## src/rtl/bnn_param_loader.sv

```systemverilog
// Sequencer for the tiny BNN core: shifts the parameter chain in from a byte stream, then runs samples as two nibbles.
// Optional macro BNN_LOADER_PARITY_EN builds an XOR accumulator of all shifted parameter bits.
module bnn_param_loader #(
  parameter int PARAM_BITS = 160,
  parameter int CLK_DIV    = 4
) (
  input  logic       clk,
  input  logic       rst,
  input  logic       start_load,
  input  logic       cfg_valid,
  input  logic [7:0] cfg_data,
  output logic       cfg_ready,
  input  logic       in_valid,
  input  logic [7:0] in_data,
  output logic       in_ready,
  output logic       res_valid,
  output logic [7:0] res_data,
  input  logic       res_ready,
  output logic       loaded,
  output logic       cfg_parity,
  output logic       bnn_clk,
  output logic       bnn_setup,
  output logic       bnn_param,
  output logic       bnn_bank_hi,
  output logic [3:0] bnn_x,
  input  logic [7:0] bnn_out
);
  localparam int BW = $clog2(PARAM_BITS + 1);
  localparam int CW = $clog2(CLK_DIV + 1);
  localparam logic [BW-1:0] BITS_LAST = BW'(PARAM_BITS);
  localparam logic [CW-1:0] DIV_LAST  = CW'(CLK_DIV - 1);

  typedef enum logic [2:0] {
    IDLE, LOAD_FETCH, LOAD_SHIFT, RUN_LO, RUN_HI, SETTLE, RESULT
  } state_t;

  state_t          state_q, state_d;
  logic [CW-1:0]   cnt_q, cnt_d;
  logic            clk_q, clk_d;
  logic [BW-1:0]   bits_q, bits_d;
  logic [2:0]      bidx_q, bidx_d;
  logic [7:0]      sr_q, sr_d;
  logic [3:0]      hi_q, hi_d;
  logic            loaded_q, loaded_d;
  logic            setup_q, setup_d;
  logic            bank_q, bank_d;
  logic [3:0]      x_q, x_d;
  logic            res_valid_q, res_valid_d;
  logic [7:0]      res_data_q, res_data_d;

  logic in_tick, cnt_last, tick_end;

  assign in_tick  = (state_q == LOAD_SHIFT) || (state_q == RUN_LO) || (state_q == RUN_HI);
  assign cnt_last = (cnt_q == DIV_LAST);
  assign tick_end = in_tick && clk_q && cnt_last;

  always_ff @(posedge clk or posedge rst) begin
    if (rst) begin
      state_q     <= IDLE;
      cnt_q       <= '0;
      clk_q       <= 1'b0;
      bits_q      <= '0;
      bidx_q      <= '0;
      sr_q        <= '0;
      hi_q        <= '0;
      loaded_q    <= 1'b0;
      setup_q     <= 1'b0;
      bank_q      <= 1'b0;
      x_q         <= '0;
      res_valid_q <= 1'b0;
      res_data_q  <= '0;
    end else begin
      state_q     <= state_d;
      cnt_q       <= cnt_d;
      clk_q       <= clk_d;
      bits_q      <= bits_d;
      bidx_q      <= bidx_d;
      sr_q        <= sr_d;
      hi_q        <= hi_d;
      loaded_q    <= loaded_d;
      setup_q     <= setup_d;
      bank_q      <= bank_d;
      x_q         <= x_d;
      res_valid_q <= res_valid_d;
      res_data_q  <= res_data_d;
    end
  end

  always_comb begin
    state_d     = state_q;
    cnt_d       = cnt_q;
    clk_d       = clk_q;
    bits_d      = bits_q;
    bidx_d      = bidx_q;
    sr_d        = sr_q;
    hi_d        = hi_q;
    loaded_d    = loaded_q;
    setup_d     = setup_q;
    bank_d      = bank_q;
    x_d         = x_q;
    res_valid_d = res_valid_q;
    res_data_d  = res_data_q;

    // Shared tick engine: CLK_DIV low cycles, then CLK_DIV high cycles.
    if (in_tick) begin
      cnt_d = cnt_last ? '0 : cnt_q + 1'b1;
      if (cnt_last) clk_d = ~clk_q;
    end

    case (state_q)
      IDLE: begin
        if (start_load) begin
          state_d  = LOAD_FETCH;
          loaded_d = 1'b0;
          bits_d   = '0;
          bidx_d   = '0;
        end else if (loaded_q && in_valid && !res_valid_q) begin
          state_d = RUN_LO;
          setup_d = 1'b0;
          bank_d  = 1'b0;
          x_d     = in_data[3:0];
          hi_d    = in_data[7:4];
          cnt_d   = '0;
          clk_d   = 1'b0;
        end
      end
      LOAD_FETCH: begin
        if (cfg_valid) begin
          state_d = LOAD_SHIFT;
          sr_d    = cfg_data;
          setup_d = 1'b1;
          cnt_d   = '0;
          clk_d   = 1'b0;
        end
      end
      LOAD_SHIFT: begin
        // sr_q[0] drives bnn_param, so shifting on the falling cycle presents the next bit.
        if (tick_end) begin
          bits_d = bits_q + 1'b1;
          bidx_d = bidx_q + 3'd1;
          sr_d   = sr_q >> 1;
          if (bits_d == BITS_LAST) begin
            state_d  = IDLE;
            loaded_d = 1'b1;
            setup_d  = 1'b0;
            sr_d     = '0;
          end else if (bidx_d == 3'd0) begin
            state_d = LOAD_FETCH;
          end
        end
      end
      RUN_LO: begin
        if (tick_end) begin
          state_d = RUN_HI;
          bank_d  = 1'b1;
          x_d     = hi_q;
        end
      end
      RUN_HI: begin
        if (tick_end) state_d = SETTLE;
      end
      SETTLE: begin
        cnt_d = cnt_q + 1'b1;
        if (cnt_last) begin
          cnt_d       = '0;
          res_data_d  = bnn_out;
          res_valid_d = 1'b1;
          state_d     = RESULT;
        end
      end
      RESULT: begin
        if (res_ready) begin
          res_valid_d = 1'b0;
          state_d     = IDLE;
        end
      end
      default: state_d = IDLE;
    endcase
  end

`ifdef BNN_LOADER_PARITY_EN
  logic par_q;
  always_ff @(posedge clk or posedge rst) begin
    if (rst)                                      par_q <= 1'b0;
    else if (state_q == IDLE && start_load)       par_q <= 1'b0;
    else if (state_q == LOAD_SHIFT && tick_end)   par_q <= par_q ^ sr_q[0];
  end
  assign cfg_parity = par_q;
`else
  assign cfg_parity = 1'b0;
`endif

  assign cfg_ready   = (state_q == LOAD_FETCH);
  assign in_ready    = (state_q == IDLE) && loaded_q && !res_valid_q && !start_load;
  assign res_valid   = res_valid_q;
  assign res_data    = res_data_q;
  assign loaded      = loaded_q;
  assign bnn_clk     = clk_q;
  assign bnn_setup   = setup_q;
  assign bnn_param   = sr_q[0];
  assign bnn_bank_hi = bank_q;
  assign bnn_x       = x_q;
endmodule

```

## config.mk

```make
export PLATFORM = ihp-sg13g2
export DESIGN_NAME = bnn_param_loader
export DESIGN_NICKNAME = d
export VERILOG_FILES = /design/src/rtl/bnn_param_loader.sv
export SDC_FILE = /design/constraint.sdc
export NUM_CORES = 1
export LEC_CHECK = 0
export ABC_AREA = 0
export ABC_CLOCK_PERIOD_IN_PS = 1600
export BUFFER_PORTS_ARGS = -buffer_cell sg13g2_buf_2
export CAP_MARGIN = 40
export CORE_ASPECT_RATIO = 1.4
export CORE_MARGIN = 18
export CORE_UTILIZATION = 30
export CTS_CLUSTER_SIZE = 5
export DETAILED_ROUTE_END_ITERATION = 12
export PLACE_DENSITY_LB_ADDON = 0.1
export SETUP_SLACK_MARGIN = 0.05
export SLEW_MARGIN = 20
export SYNTH_ARGS = -nofsm -noshare
export SYNTH_HDL_FRONTEND = slang
export SYNTH_SLANG_ARGS = --single-unit
export TNS_END_PERCENT = 5
```

## constraint.sdc

```tcl
create_clock -name clk -period 1.6 [get_ports clk]
set_input_delay 0.4 -clock clk [delete_from_list [all_inputs] [get_ports clk]]
set_output_delay 0.4 -clock clk [all_outputs]
set_load 0.1 [all_outputs]
```

==> results of run 1 <==
==> registers in the layout, indices dropped and copies added (netlist names) <==
register / flops
sr_q: 8
bidx_q: 3
res_data: 8
bnn_bank_hi: 1
bnn_x: 4
bits_q: 8
hi_q: 4
bnn_clk: 1
state_q: 3
loaded: 1
cnt_q: 3
res_valid: 1
bnn_setup: 1
==> Yosys cell counts, drive strengths merged <==
cell type | number | share of area (%)
a21o | 7 | 2.0
a21oi | 19 | 4.2
a221oi | 6 | 2.0
a22oi | 12 | 2.9
and2 | 4 | 0.81
and3 | 1 | 0.29
buf | 13 | 4.2
dfrbpq | 46 | 51
inv | 24 | 3.1
mux2 | 14 | 5.7
nand2 | 16 | 2.6
nand2b | 4 | 0.81
nand3 | 13 | 2.6
nand3b | 5 | 1.4
nand4 | 2 | 0.49
nor2 | 26 | 4.6
nor2b | 3 | 0.61
nor3 | 7 | 1.4
nor4 | 5 | 2.0
o21ai | 23 | 4.7
or2 | 6 | 1.3
or3 | 3 | 0.86
or4 | 1 | 0.33
tielo | 1 | 0.16
xor2 | 1 | 0.33
==> cells by family (layout without fill, tap and decap cells) <==
kind of cell / after synthesis / after routing / synth area share, %
flip-flops: 46 / 46 / 50.6
AND/OR/NAND/NOR: 96 / 96 / 20.2
other: 1 / 1 / 0.163
XOR/XNOR: 1 / 1 / 0.326
buffers and inverters: 37 / 116 / 7.29
AO/OA/AOI/OAI: 67 / 67 / 15.8
multiplexers: 14 / 14 / 5.70
==> critical path: stages (launching register included) <==
cell      delay (ps)
dfrbpq_1         230
nor2b_1          280
and2_1           150
buf_2            210
==> cell type report <==
type	count	share of cell area, %
Sequential cell	46	43.0
Multi-Input combinational cell	178	35.8
Timing Repair Buffer	81	14.3
Clock buffer	9	4.05
Inverter	24	2.59
Clock inverter	2	0.208
Tie cell	1	0.138
==> routing by layer <==
layer   GRT usage, %  vias up  share of wire [%]
Metal5             0        -                  0
Metal1             -     1107                  -
Metal4             0        0               0.32
Metal3          7.54        6                 41
Metal2          14.3      939                 58
==> stage by stage <==
stage                     total power, mW  cells  util [%]  hold slack, ps  setup slack [ps]
after floorplan                      3.53    262         -             243              87.6
after global placement               3.85    330      35.0             266               165
after detailed placement             3.87    330      35.0             263               182
after CTS                            4.59    341      36.5             273               134
after global routing                 4.84    341      36.5             285              56.4
final                                4.55    341      36.5             268               149
==> power by group through the flow <==
stage	sequential [mW]	clock, mW	combinational [mW]
after global placement	2.19	0	1.66
after CTS	2.18	0.736	1.67
final	2.18	0.711	1.66
after global routing	2.21	0.790	1.83
after floorplan	2.57	0	0.961
after detailed placement	2.20	0	1.67
==> how the worst max path moves through the flow <==
stage                      to  slack [ps]  cells after the start
finish              cfg_ready         150                      3
global route        cfg_ready          60                      3
CTS                 cfg_ready         130                      3
detailed placement   in_ready         180                      4
global placement     in_ready         160                      4
floorplan            in_ready          90                      2
==> results.sh, run 1 <==
export IMPL_antenna_found_initial=0
export IMPL_cp_startpoint="state_q[0]"
export IMPL_setup_viol=0
export IMPL_fillers=940
export IMPL_hold_depth=2
export IMPL_start_util_pct=31.0
export IMPL_design_area_um2=5250
export IMPL_io_pins=51
export IMPL_p_int_mw=2.94
export IMPL_crit_arrival_ps=1050
export IMPL_die_area_um2=25000
export IMPL_outcome="finished, final reports clean"
export IMPL_irDropWorstVdd_uv=5090
export IMPL_hold_buffers=0
export IMPL_period_share_pct=90.7
export IMPL_cts_buffer_depth=2
export IMPL_cts_tree="built"
export IMPL_grt_pass1_vias=2158
export IMPL_final_common_cell="buf_2"
export IMPL_htreeDepth=3
export IMPL_drt_iter0_drc=92
export IMPL_postCtsSetupBuffers=0
export IMPL_first_pass_iters=4
export IMPL_drv_fanout=0
export IMPL_r2r_start="cnt_q[0]"
export IMPL_area_growth_pct=17.7
export IMPL_powerDensity_nw_per_um2=868
export IMPL_coreArea_um2=14400
export IMPL_power_frac_seq_pct=47.9
export IMPL_holdPathEnd="cnt_q[2]"
export IMPL_post_cts_resized=0
export IMPL_ys_types=33
export IMPL_netlist_instances=262
export IMPL_avgSynthCellArea_um2=17.0
export IMPL_slew_headroom_pct=89.4
export IMPL_hold_class="reg -> reg"
export IMPL_fin_tns_setup_ps=0
export IMPL_cts_buffers=9
export IMPL_placed_area_um2=5020
export IMPL_fin_skew_ps=3.07
export IMPL_required_ps=1200
export IMPL_ys_seq_area_share_pct=50.6
export IMPL_grt_max_degree=9
export IMPL_wl_metal3_mm=3.77
export IMPL_syn_cell_area_um2=4460
export IMPL_io_buffers=49
export IMPL_cp_end_kind="output port"
export IMPL_drt_vias_per_instance=6.02
export IMPL_wl_mm=9.11
export IMPL_vias=2052
export IMPL_clkPwrFrac_pct=15.6
export IMPL_routed_wl_metal4_um=29
export IMPL_finalHoldViolations=0
export IMPL_worstPathMaxFanout=6
export IMPL_post_dp_hpwl_mm=7.12
export IMPL_grtUsageTotal_pct=5.27
export IMPL_p_switching_mw=1.61
export IMPL_clkTransAtPathRegs_ps=30
export IMPL_insertedDiodeCount=0
export IMPL_ys_ff_latch=46
export IMPL_routabilityCongestion=0.462
export IMPL_crit_type="reg -> out"
export IMPL_p_leak_nw=593
export IMPL_die_h_um=180
export IMPL_start_kind="flop"
export IMPL_most_common_layout_cells="54 x buf_2, 46 x dfrbpq_1, 24 x buf_1, 23 x o21ai_1, 23 x inv_1"
export IMPL_r2r_slack_ps=230
export IMPL_drive_above_1_share_pct=24.0
export IMPL_syn_nets=292
export IMPL_grt_setup_unrepaired="false"
export IMPL_route_detailed_drc=0
export IMPL_row_count=37
export IMPL_die_w_um=139
export IMPL_combPwrFrac_pct=36.5
export IMPL_slew_violations=0
export IMPL_antenna_left=0
export IMPL_min_from="cnt_q[2]"
export IMPL_ys_warn_count=1
export IMPL_grt_ovfl_total=0
export IMPL_cts_num_sinks=46
export IMPL_finalCriticalPeriod_ps=1450
export IMPL_cts_root_buf="buf_8"
export IMPL_tightest_slew_ps=265
export IMPL_regToRegEndpoint="state_q[0]"
export IMPL_max_freq_mhz=689
export IMPL_wl_per_cell_um=26.7
export IMPL_netSwitchingFraction_pct=35.3
export IMPL_final_seq_area_um2=2250
export IMPL_drt_metal2_wl_mm=5.32
export IMPL_max_cap_violations=0
export IMPL_nWellTaps=0
export IMPL_multi_input_area_um2=1880
export IMPL_grt_pass1_wl_mm=14.7
export IMPL_num_nets_final=371
export IMPL_clk_latency_ps=170
export IMPL_r2r_cells=6
Power figures use the tool's default switching activity.
==> run 2, diff against run 1 <==
--- a/config.mk
+++ b/config.mk
@@ -7,13 +7,13 @@
 export LEC_CHECK = 0
 export ABC_AREA = 0
 export ABC_CLOCK_PERIOD_IN_PS = 1600
-export BUFFER_PORTS_ARGS = -buffer_cell sg13g2_buf_2
 export CAP_MARGIN = 40
 export CORE_ASPECT_RATIO = 1.4
 export CORE_MARGIN = 18
 export CORE_UTILIZATION = 30
 export CTS_CLUSTER_SIZE = 5
 export DETAILED_ROUTE_END_ITERATION = 12
+export DONT_BUFFER_PORTS = 1
 export PLACE_DENSITY_LB_ADDON = 0.1
 export SETUP_SLACK_MARGIN = 0.05
 export SLEW_MARGIN = 20
==> results.sh, run 2 (synthesized netlist as in run 1, its figures left out) <==
export IMPL_fin_tns_setup_ps=0
export IMPL_outcome="finished, final reports clean"
export IMPL_most_common_layout_cells="46 x dfrbpq_1, 28 x buf_1, 23 x o21ai_1, 23 x inv_1, 21 x nor2_1"
export IMPL_area_growth_pct=8.10
export IMPL_crit_type="reg -> out"
export IMPL_p_int_mw=2.86
export IMPL_clkPwrFrac_pct=16.4
export IMPL_route_detailed_drc=0
export IMPL_setup_viol=0
export IMPL_hold_buffers=0
export IMPL_fin_skew_ps=4.91
export IMPL_max_freq_mhz=725
export IMPL_p_leak_nw=614
export IMPL_power_frac_seq_pct=57.3
export IMPL_slowest_stage="nor2b_1"
export IMPL_final_common_cell="dfrbpq_1"
export IMPL_clk_latency_ps=180
export IMPL_grt_ovfl_total=0
export IMPL_clkTransAtPathRegs_ps=30
export IMPL_start_kind="flop"
export IMPL_grt_setup_unrepaired="false"
export IMPL_antenna_found_initial=0
export IMPL_die_area_um2=25000
export IMPL_drt_vias_per_instance=6.32
export IMPL_vias=1871
export IMPL_routed_wl_metal4_um=41
export IMPL_grt_max_degree=9
export IMPL_cts_root_buf="buf_8"
export IMPL_wl_per_cell_um=29.9
export IMPL_critical_path_max_stage_delay_ps=270
export IMPL_detailedPlace_worstSlack_ps=230
export IMPL_path_cells="nor2b_1, and2_1, buf_8"
export IMPL_netSwitchingFraction_pct=35.8
export IMPL_coreArea_um2=14400
export IMPL_cp_end_kind="output port"
export IMPL_start_util_pct=31.0
export IMPL_grt_pass1_vias=1996
export IMPL_irDropWorstVdd_uv=9740
export IMPL_insertedDiodeCount=0
export IMPL_nWellTaps=0
export IMPL_grtUsageTotal_pct=5.04
export IMPL_slew_headroom_pct=80.1
export IMPL_required_ps=1200
export IMPL_drive_above_1_share_pct=11.1
export IMPL_tightest_slew_ps=500
export IMPL_post_cts_resized=0
export IMPL_row_count=37
export IMPL_cts_buffer_depth=2
export IMPL_die_w_um=139
export IMPL_crit_arrival_ps=980
export IMPL_drv_fanout=0
export IMPL_finalHoldViolations=0
export IMPL_post_dp_hpwl_mm=7.01
export IMPL_layout_setup_ws_ps=221
export IMPL_num_nets_final=326
export IMPL_first_pass_iters=4
export IMPL_combPwrFrac_pct=26.2
export IMPL_postCtsSetupBuffers=0
export IMPL_drt_metal2_wl_mm=5.19
export IMPL_io_buffers=0
export IMPL_cts_tree="built"
export IMPL_antenna_left=0
export IMPL_cts_num_sinks=46
export IMPL_cts_buffers=9
export IMPL_finalCriticalPeriod_ps=1380
export IMPL_fillers=956
export IMPL_htreeDepth=3
export IMPL_drt_iter0_drc=81
export IMPL_grt_pass1_wl_mm=13.9
export IMPL_slew_violations=0
export IMPL_max_cap_violations=0
export IMPL_hold_class="reg -> reg"
export IMPL_worstPathMaxFanout=6
export IMPL_powerDensity_nw_per_um2=924
export IMPL_io_pins=51
export IMPL_p_switching_mw=1.59
export IMPL_period_share_pct=86.2
export IMPL_wl_metal3_mm=3.62
export IMPL_routabilityCongestion=0.459
export IMPL_die_h_um=180
export IMPL_wl_mm=8.85
## run 2: power by group through the flow
| stage | Sequential, mW | Clock, mW | Combinational [mW] |
|---|---|---|---|
| 6_report | 2.55 | 0.731 | 1.17 |
| 5_1_grt | 2.59 | 0.794 | 1.32 |
| 4_1_cts | 2.56 | 0.748 | 1.18 |
| 3_5_place_dp | 2.57 | 0 | 1.18 |
| 3_3_place_gp | 2.57 | 0 | 1.18 |
| 2_1_floorplan | 2.57 | 0 | 0.961 |
## run 2: final cells by class
| type | count | area [um2] | area share (%) |
|---|---|---|---|
| Inverter | 24 | 136 | 2.82 |
| Clock buffer | 9 | 212 | 4.41 |
| Timing Repair Buffer | 36 | 319 | 6.63 |
| Multi-Input combinational cell | 178 | 1880 | 39.0 |
| Tie cell | 1 | 7.26 | 0.151 |
| Clock inverter | 2 | 10.9 | 0.226 |
| Sequential cell | 46 | 2250 | 46.8 |
## run 2: worst max-delay path: cells and delay by family, from the launching register on
family | cells | cell delay, ps
buf+inv | 1 | 120
flops | 1 | 240
simple gates | 2 | 450
## run 2: routing by layer
layer	GRT usage, %	vias to the layer above	part of all wire [%]
Metal1	-	1021	-
Metal2	13.6	838	59
Metal3	7.27	12	41
Metal4	0	0	0.46
Metal5	0	-	0
## run 2: path summary, 6_finish.rpt
check	startpoint	to	slack [ps]	cells after the start
min reg2reg	cnt_q[2]	cnt_q[2]	270	2
min in group asynchronous	rst	bits_q[4]	530	1
max in group asynchronous	rst	bits_q[2]	730	3
max reg2reg	cnt_q[0]	sr_q[7]	250	7
max	state_q[0]	cfg_ready	220	3
min	cnt_q[2]	cnt_q[2]	270	2
## run 2: through the flow
stage	utilization (%)	area (um2)	power, mW	hold WS (ps)	instances
2_1_floorplan	-	4460	3.53	243	262
3_3_place_gp	32.0	4590	3.75	272	285
3_5_place_dp	32.0	4590	3.75	266	285
4_1_cts	33.5	4820	4.49	275	296
5_1_grt	33.5	4820	4.70	289	296
6_report	33.5	4820	4.45	274	296
